`src/rtl/pkt_wr_ctrl.sv`:
```
// pkt_wr_ctrl: drains the 32-bit capture FIFO and writes each word to a host
// memory buffer through an Avalon-MM write master.
//
// Optional feature: define PKT_WR_CTRL_BYTE_SWAP_EN to byte-reverse each FIFO word
// (network order to host order) as it is loaded. The default build writes the
// FIFO word unmodified.
//
// Ports:
//   clk, reset            clock, asynchronous active-low reset
//   start, abort          transfer request (IDLE only) / early termination level
//   base_addr, len_words  destination byte address ([1:0] ignored), word count
//   fifo_out, fifo_empty  FIFO read data (valid the cycle after fifo_rdreq), empty flag
//   fifo_rdreq            FIFO read strobe
//   avm_*                 Avalon-MM write master
//   busy                  high in any state other than IDLE
//   wr_ctrl_rdy           one-cycle completion pulse
//   words_written         words accepted by the slave in the current/last transfer
// All outputs are registered.
module pkt_wr_ctrl #(
  parameter int unsigned ADDR_W = 32,
  parameter int unsigned LEN_W  = 16
) (
  input  logic              clk,
  input  logic              reset,
  input  logic              start,
  input  logic              abort,
  input  logic [ADDR_W-1:0] base_addr,
  input  logic [LEN_W-1:0]  len_words,
  input  logic [31:0]       fifo_out,
  input  logic              fifo_empty,
  output logic              fifo_rdreq,
  output logic [ADDR_W-1:0] avm_address,
  output logic              avm_write,
  output logic [31:0]       avm_writedata,
  input  logic              avm_waitrequest,
  output logic              busy,
  output logic              wr_ctrl_rdy,
  output logic [LEN_W-1:0]  words_written
);

  typedef enum logic [2:0] {
    StIdle,
    StFetch,
    StLoad,
    StWrite,
    StDone
  } state_e;

  state_e            state_q, state_d;
  logic [ADDR_W-1:0] addr_q, addr_d;
  logic [31:0]       data_q, data_d;
  logic              write_q, write_d;
  logic              rdreq_q, rdreq_d;
  logic              busy_q, busy_d;
  logic              rdy_q, rdy_d;
  logic [LEN_W-1:0]  remaining_q, remaining_d;
  logic [LEN_W-1:0]  count_q, count_d;
  logic [31:0]       load_word;

  // Low address bits are forced to zero, so they are intentionally unused.
  logic unused_base_bits;
  assign unused_base_bits = ^base_addr[1:0];

`ifdef PKT_WR_CTRL_BYTE_SWAP_EN
  assign load_word = {fifo_out[7:0], fifo_out[15:8], fifo_out[23:16], fifo_out[31:24]};
`else
  assign load_word = fifo_out;
`endif

  always_comb begin
    state_d     = state_q;
    addr_d      = addr_q;
    data_d      = data_q;
    write_d     = write_q;
    rdreq_d     = 1'b0;
    rdy_d       = 1'b0;
    remaining_d = remaining_q;
    count_d     = count_q;

    unique case (state_q)
      StIdle: begin
        if (start) begin
          addr_d      = {base_addr[ADDR_W-1:2], 2'b00};
          remaining_d = len_words;
          count_d     = '0;
          if (len_words == '0) begin
            state_d = StDone;
          end else begin
            state_d = StFetch;
            // Read strobe is registered: issue it on FETCH entry when data is
            // already waiting, so FETCH takes a single cycle.
            rdreq_d = !fifo_empty && !abort;
          end
        end
      end

      StFetch: begin
        if (rdreq_q) begin
          // Read already committed this cycle; the word must be consumed.
          state_d = StLoad;
        end else if (abort) begin
          state_d = StDone;
          rdy_d   = 1'b1;
        end else if (!fifo_empty) begin
          rdreq_d = 1'b1;
        end
      end

      StLoad: begin
        data_d  = load_word;
        write_d = 1'b1;
        state_d = StWrite;
      end

      StWrite: begin
        if (!avm_waitrequest) begin
          write_d     = 1'b0;
          addr_d      = addr_q + ADDR_W'(4);
          remaining_d = remaining_q - LEN_W'(1);
          count_d     = (count_q == {LEN_W{1'b1}}) ? count_q : count_q + LEN_W'(1);
          if ((remaining_q == LEN_W'(1)) || abort) begin
            state_d = StDone;
            rdy_d   = 1'b1;
          end else begin
            state_d = StFetch;
            rdreq_d = !fifo_empty;
          end
        end
      end

      StDone: begin
        // Zero-length transfers enter DONE without the pulse armed; emit it
        // one cycle later so it lands two cycles after start.
        if (rdy_q) begin
          state_d = StIdle;
        end else begin
          rdy_d = 1'b1;
        end
      end

      default: state_d = StIdle;
    endcase

    busy_d = (state_d != StIdle);
  end

  always_ff @(posedge clk or negedge reset) begin
    if (!reset) begin
      state_q     <= StIdle;
      addr_q      <= '0;
      data_q      <= '0;
      write_q     <= 1'b0;
      rdreq_q     <= 1'b0;
      busy_q      <= 1'b0;
      rdy_q       <= 1'b0;
      remaining_q <= '0;
      count_q     <= '0;
    end else begin
      state_q     <= state_d;
      addr_q      <= addr_d;
      data_q      <= data_d;
      write_q     <= write_d;
      rdreq_q     <= rdreq_d;
      busy_q      <= busy_d;
      rdy_q       <= rdy_d;
      remaining_q <= remaining_d;
      count_q     <= count_d;
    end
  end

  assign fifo_rdreq    = rdreq_q;
  assign avm_address   = addr_q;
  assign avm_write     = write_q;
  assign avm_writedata = data_q;
  assign busy          = busy_q;
  assign wr_ctrl_rdy   = rdy_q;
  assign words_written = count_q;

endmodule
```
`config.mk`:
```
export PLATFORM = ihp-sg13g2
export DESIGN_NAME = pkt_wr_ctrl
export DESIGN_NICKNAME = d
export VERILOG_FILES = /design/src/rtl/pkt_wr_ctrl.sv
export SDC_FILE = /design/constraint.sdc
export NUM_CORES = 1
export LEC_CHECK = 0
export ABC_CLOCK_PERIOD_IN_PS = 2350
export BUFFER_PORTS_ARGS = -buffer_cell sg13g2_buf_2
export CAP_MARGIN = 20
export CORE_ASPECT_RATIO = 1.1
export CORE_MARGIN = 24
export CORE_UTILIZATION = 40
export CTS_CLUSTER_DIAMETER = 40
export DETAILED_ROUTE_END_ITERATION = 12
export MAX_ROUTING_LAYER = Metal4
export PLACE_DENSITY = 0.71
export SETUP_SLACK_MARGIN = 0.02
export SLEW_MARGIN = 20
export SYNTH_ARGS = -nofsm -noshare
export SYNTH_HDL_FRONTEND = slang
export SYNTH_SLANG_ARGS = --single-unit
```
`constraint.sdc`:
```
create_clock -name clk -period 2.35 [get_ports clk]
set_clock_uncertainty 0.1 [all_clocks]
set_input_delay 0.235 -clock clk [delete_from_list [all_inputs] [get_ports clk]]
set_output_delay 0.235 -clock clk [all_outputs]
set_load 0.005 [all_outputs]
```
==> results.toml, run 1 <==
[critical_path]
worst_setup_path_start_kind = "flop"
crit_required_ns = 2.44
cpPeakStageDelay_ns = 0.39
critPathSlowestCell = "dlygate4sd3_1"
cp-end-kind = "flop"
crit_arrival_ns = 1.89
worstPathCellList = "nand3b_1, nor2_1, a221oi_1, nor3_1, dlygate4sd3_1"
crit_fanout = 8
path_buf_inv = 1
crit_family = "simple AND/OR/NAND/NOR gates"
path_class = "flop to flop"

[layout]
fin_area_sq_um = 12800
layout-drive-gt1-share_pct = 22.7
fill_cells = 1394
fin_nets = 928
insertedDiodeCount = 0
area_growth_syn_to_layout_pct = 25.8

[detailed_routing]
drt_first_pass_iters = 4
detail_route.iter0.violations = 249
via_count = 5239
dr_wl_metal4_um = 392
wl_metal2_um = 11900
vias_per_cell = 6.16
routed_wl_um = 25100
drc = 0
wl_per_cell_um = 29.5
antenna_left = 0
wl_metal3_um = 12800

[global_routing]
grt_pass1_vias = 5475
grt_pass1_wl_um = 37000
grt_usage_pct = 10.4
globalRouteOverflowTotal = 0
antenna_found_initial = 0
grt_max_degree = 17

[timing]
drv_fanout = 1
post-route-period-util_pct = 77.0
fmax_ghz = 0.553
fin_ws_ns = 0.541
setup_viol = 0
worst_pin_slew_ns = 0.415
setup_tns_ns = 0
relSlewSlack_pct = 83.5
finalHoldViolCount = 0
slew_violations = 0
grt_setup_unrepaired = "no"
min_period_ns = 1.81

[outcome]
violations = "fanout limit"
status = "complete, but fails checks"

[min_path]
hp-class = "input port to flop"

[job]
max_cap_violations = 0

[cts]
cts_tree = "built"
h-tree-depth = 4
cts_setup_buffers = 0
ctsLongestPathBuffers = 2
root_buffer = "buf_8"
clk-insertion-delay-late_ns = 0.31
clk_pin_slew_ns = 0.03
clock_sinks = 101
cts_buffers = 17

[power]
peakVddDrop_v = 0.00625
powerDensity_nw_per_um2 = 553
leakage_nw = 824
total_power_mw = 7.07

[logic_synthesis]
netlist.area_leader.share_pct = 48.6
synth.lib_cells_used.distinct = 31
postSynthAreaPerCell_sq_um = 16.3
synth_top_flop_cell = "dfrbpq_1"
synth_area_leaders = "dfrbpq_1, mux2_1, o21ai_1"
yosysTopAreaCell = "dfrbpq_1"
synth_cells = 626
synth_seq_area_share_pct = 48.6
synthTopCellsByCount = "dfrbpq_1, o21ai_1, a21oi_1, nor2_1, nand2_1"
syn-cell-area_sq_um = 10200
synth_warnings = 1
ys_seq_elements = 101
synthMostInstantiatedCell = "dfrbpq_1"

[floorplan]
start_util_pct = 41.3
die_w_um = 200
rows = 43
dieHeight_um = 215
n_tap_cell = 0
ios = 170
die_area_sq_um = 43100
coreArea_sq_um = 24700

[place]
port_buffers = 165
place_ws_ns = 0.642
postPlaceCellArea_sq_um = 11600
place_congestion = 0.701
dpl.hpwl_um = 19700
per-stage QoR:
| step | hold slack, ns | utilization, % | instances |
|---|---|---|---|
| after floorplan | 0.175 | - | 627 |
| after global placement | 0.192 | 47.2 | 802 |
| after detailed placement | 0.192 | 47.2 | 802 |
| after CTS | 0.000697 | 50.8 | 835 |
| after global routing | 0.00246 | 51.9 | 851 |
| final | 0.0212 | 51.9 | 851 |
where the power goes:
| group | internal [mW] | switching (mW) |
|---|---|---|
| Sequential | 3.28 | 0.386 |
| Clock | 1.03 | 0.515 |
| Combinational | 0.903 | 0.951 |
flip-flops by register name (all words and copies together) (netlist names):
name,cells
wr_ctrl_rdy,1
remaining_q,16
words_written,16
fifo_rdreq,1
avm_write,1
avm_writedata,32
state_q,3
avm_address,30
busy,1
cells in the final DEF (no fill, tap or decap), types with 2 or more instances in the layout:
cell           Yosys  routed
buf_1             28      66
nor2_1            43      43
nor2_2             2       2
nand3_1           27      27
o21ai_1           69      69
buf_16             0      16
and3_1             4       4
and4_1             5       5
a21o_1            16      16
mux2_1            35      35
a22oi_1           13      13
or4_1             10      10
buf_2             23     167
or3_1              8       8
nand2b_1           7       7
a21oi_1           50      50
nor3_1            25      25
tielo              1       2
nand3b_1           3       3
nand4_1           22      22
or2_1              6       6
nor4_1            14      14
nor2b_1            7       7
nor4_2             5       5
nand2_1           41      41
a221oi_1           8       8
and2_1            13      13
dfrbpq_1         101     101
dlygate4sd3_1      0      21
inv_1             31      42
path summary, 6_finish.rpt:
kind                       slack [ns]                       endpoint  cells past startpoint                         from
min in group asynchronous        0.09    avm_address[25]$_DFFE_PN0P_                      1                        reset
min                              0.02    avm_address[20]$_DFFE_PN0P_                      3                base_addr[20]
min reg2reg                      0.20    remaining_q[13]$_DFFE_PN0P_                      2  remaining_q[13]$_DFFE_PN0P_
max                              0.54           fifo_rdreq$_DFF_PN0_                      5         state_q[0]$_DFF_PN0_
max reg2reg                      0.54           fifo_rdreq$_DFF_PN0_                      5         state_q[0]$_DFF_PN0_
max in group asynchronous        1.47  avm_writedata[13]$_DFFE_PN0P_                      4                        reset
worst min-delay path: stages:
cell	delay [ns]
buf_2	0.06
inv_1	0.03
a221oi_1	0.06
repair_timing:
| item | 4_1_cts | 5_1_grt |
|---|---|---|
| hold buffers | 5 | 16 |
| hold endpoints to repair | 4 | 16 |
| setup endpoints to repair | 0 | 0 |
| gates resized for setup | 0 | 0 |
logic make-up (layout without fill, tap and decap cells):
kind of cell	Yosys count	after routing	share of synthesized area, %
muxes	35	35	6.24
and+or+nand+nor	243	243	22.9
DFF	101	101	48.6
other	1	2	0.0713
AOI/OAI and AO/OA	156	156	15.1
buffers and inverters	90	314	7.03
routing by layer:
layer,up-vias,share of wire [%],GRT usage (%)
Metal1,2761,-,-
Metal2,2405,47,16.7
Metal3,73,51,13.7
Metal4,0,1.6,0
Metal5,-,0,-
final cells by class:
cell class                      count  area (sq um)  share of cell area (%)
Clock buffer                       17           749                    5.86
Clock inverter                     11          59.9                   0.468
Inverter                           31           169                    1.32
Multi-Input combinational cell    434          4500                    35.2
Sequential cell                   101          4950                    38.7
Tie cell                            2          14.5                   0.113
Timing Repair Buffer              255          2350                    18.4
Note: power is estimated with default switching activity, not from simulation.
==> run 2, diff against run 1 <==
--- a/config.mk
+++ b/config.mk
@@ -5,7 +5,8 @@
 export SDC_FILE = /design/constraint.sdc
 export NUM_CORES = 1
 export LEC_CHECK = 0
-export ABC_CLOCK_PERIOD_IN_PS = 2350
+export ABC_AREA = 1
+export ABC_CLOCK_PERIOD_IN_PS = 1520
 export BUFFER_PORTS_ARGS = -buffer_cell sg13g2_buf_2
 export CAP_MARGIN = 20
 export CORE_ASPECT_RATIO = 1.1
@@ -14,7 +15,7 @@
 export CTS_CLUSTER_DIAMETER = 40
 export DETAILED_ROUTE_END_ITERATION = 12
 export MAX_ROUTING_LAYER = Metal4
-export PLACE_DENSITY = 0.71
+export PLACE_DENSITY = 0.74
 export SETUP_SLACK_MARGIN = 0.02
 export SLEW_MARGIN = 20
 export SYNTH_ARGS = -nofsm -noshare
==> constraint.sdc (replaced) <==
create_clock -name clk -period 1.52 [get_ports clk]
set_clock_uncertainty 0.1 [all_clocks]
set_input_delay 0.152 -clock clk [delete_from_list [all_inputs] [get_ports clk]]
set_output_delay 0.152 -clock clk [all_outputs]
set_load 0.005 [all_outputs]
==> results.toml, run 2 <==
[detailed_routing]
detail_route.iter0.violations = 409
wl_per_cell_um = 26.4
via_count = 6038
antenna_left = 0
wl_metal3_um = 13200
dr_wl_metal4_um = 1990
wl_metal2_um = 13900
drt_first_pass_iters = 4
vias_per_cell = 5.48
drc = 0
routed_wl_um = 29100

[logic_synthesis]
synth.lib_cells_used.distinct = 25
synthTopCellsByCount = "dfrbpq_1, inv_1, o21ai_1, nand2_1, nor2_1"
ys_seq_elements = 101
synth_seq_area_share_pct = 53.5
postSynthAreaPerCell_sq_um = 16.2
netlist.area_leader.share_pct = 53.5
synthMostInstantiatedCell = "dfrbpq_1"
synth_top_flop_cell = "dfrbpq_1"
synth_warnings = 1
synth_area_leaders = "dfrbpq_1, o21ai_1, mux2_1"
syn-cell-area_sq_um = 9240
yosysTopAreaCell = "dfrbpq_1"
synth_cells = 570

[global_routing]
antenna_found_initial = 0
grt_usage_pct = 12.4
globalRouteOverflowTotal = 0
grt_pass1_wl_um = 40600
grt_pass1_vias = 5811
grt_max_degree = 17

[layout]
largest_reg_flops = 32
layout-drive-gt1-share_pct = 28.1
fin_nets = 1174
fin_area_sq_um = 14900
finalNonFillerCells = 1101
fill_cells = 1059
insertedDiodeCount = 0
final_common_cell = "buf_1"
fin_util_pct = 66.5
area_growth_syn_to_layout_pct = 61.0
final_cell_mix = "buf_1, buf_2, dfrbpq_1"

[place]
port_buffers = 165
place_congestion = 0.727
dpl.hpwl_um = 18400
place_inst = 866
postPlaceCellArea_sq_um = 11900

[floorplan]
coreArea_sq_um = 22400
die_w_um = 193
die_area_sq_um = 40000
ios = 170
rows = 41
dieHeight_um = 207
start_util_pct = 41.3
n_tap_cell = 0

[timing]
fmax_ghz = 0.385
relSlewSlack_pct = 86.9
finalHoldViolCount = 0
grt_setup_unrepaired = "yes"
setup_viol = 37
fin_ws_ns = -1.08
slew_violations = 0
post-route-period-util_pct = 171
min_period_ns = 2.60
worst_pin_slew_ns = 0.328
drv_fanout = 1

[critical_path]
crit_required_ns = 1.58
worst_setup_path_start_kind = "flop"
r2r_cells = 28
rr_endpoint = "words_written[2]$_DFFE_PN0P_"
crit_start = "words_written[1]$_DFFE_PN0P_"
critPathSlowestCell = "dfrbpq_2"
cp-end-kind = "flop"
worstReg2RegStart = "words_written[1]$_DFFE_PN0P_"
cpPeakStageDelay_ns = 0.20
path_class = "flop to flop"
crit_path_end = "words_written[2]$_DFFE_PN0P_"
crit_fanout = 3
ff2ff_setup_slack_ns = -1.08
critPathMostFrequentCell = "buf_1"
crit_arrival_ns = 2.66

[cts]
root_buffer = "buf_8"
clock_sinks = 101
cts_buffers = 17
cts_tree = "built"
h-tree-depth = 4
ctsLongestPathBuffers = 2
clk-insertion-delay-late_ns = 0.29
clk_pin_slew_ns = 0.03

[outcome]
violations = "fanout limit, setup timing"
status = "complete, but fails checks"

[power]
powerDensity_nw_per_um2 = 793
leakage_nw = 593
peakVddDrop_v = 0.0183

[job]
max_cap_violations = 0

[min_path]
hp-class = "input port to flop"
hold_depth = 3
-- run 2: cells by family after synthesis --
kind of cell	Yosys count	share of synthesized area [%]
xor gates and xnor gates	12	1.88
AOI/OAI and AO/OA	155	16.4
buffers and inverters	107	6.89
and+or+nand+nor	162	15.0
muxes	32	6.28
DFF	101	53.5
other	1	0.0785
-- run 2: repair_timing --
| action | CTS | global route |
|---|---|---|
| pin swaps | 15 | 23 |
| gates resized for setup | 12 | 50 |
| endpoints found under the hold margin | 46 | 0 |
| setup buffers | 126 | 60 |
| hold buffers | 46 | 0 |
| endpoints found under the setup margin | 37 | 60 |
-- run 2: routing by layer --
metal	up-vias	track usage, %	share of wire, %
Metal1	3046	-	-
Metal2	2716	21.7	48
Metal3	276	14.6	45
Metal4	0	0.101	6.8
Metal5	-	-	0
-- run 2: where the power goes --
part / total (mW) / switching [mW] / internal [mW]
clock: 2.46 / 0.836 / 1.63
combinational: 3.73 / 1.88 / 1.85
sequential: 5.61 / 0.456 / 5.15
-- run 2: layout make-up --
class | count | area, sq um | share of cell area (%)
sequential | 101 | 4960 | 33.3
timing repair buffer | 524 | 4700 | 31.6
multi-input combinational | 361 | 3880 | 26.1
clock buffer | 21 | 778 | 5.23
inverter | 81 | 488 | 3.28
clock inverter | 11 | 59.9 | 0.402
tie | 2 | 14.5 | 0.0975
-- run 2: worst max-delay path: cells and delay by family, from the launching register on --
| family | cells | cell delay, ns |
|---|---|---|
| AOI/OAI and AO/OA | 2 | 0.25 |
| buffers and inverters | 25 | 1.73 |
| DFF | 1 | 0.20 |
| and+or+nand+nor | 1 | 0.18 |
-- run 2: per-stage QoR --
stage / setup TNS, ns / power, mW / hold WS (ns) / worst slack [ns]
global route: -25.60 / 12.4 / 0.0128 / -1.25
global placement: -12.98 / 8.71 / 0.173 / -0.553
floorplan: -16.96 / 7.13 / 0.110 / -0.994
CTS: -14.70 / 11.6 / 0.00263 / -0.656
detailed placement: -15.02 / 8.77 / 0.174 / -0.672
finish: -20.00 / 11.8 / 0.0131 / -1.08
-- run 2: worst min path at each step --
stage / start / end / slack (ns)
2_1_floorplan: abort / fifo_rdreq$_DFF_PN0_ / 0.11
3_3_place_gp: fifo_empty / fifo_rdreq$_DFF_PN0_ / 0.17
3_5_place_dp: fifo_empty / fifo_rdreq$_DFF_PN0_ / 0.17
4_1_cts: len_words[3] / remaining_q[3]$_DFFE_PN0P_ / 0.003
5_1_grt: len_words[3] / remaining_q[3]$_DFFE_PN0P_ / 0.01
6_report: len_words[3] / remaining_q[3]$_DFFE_PN0P_ / 0.01
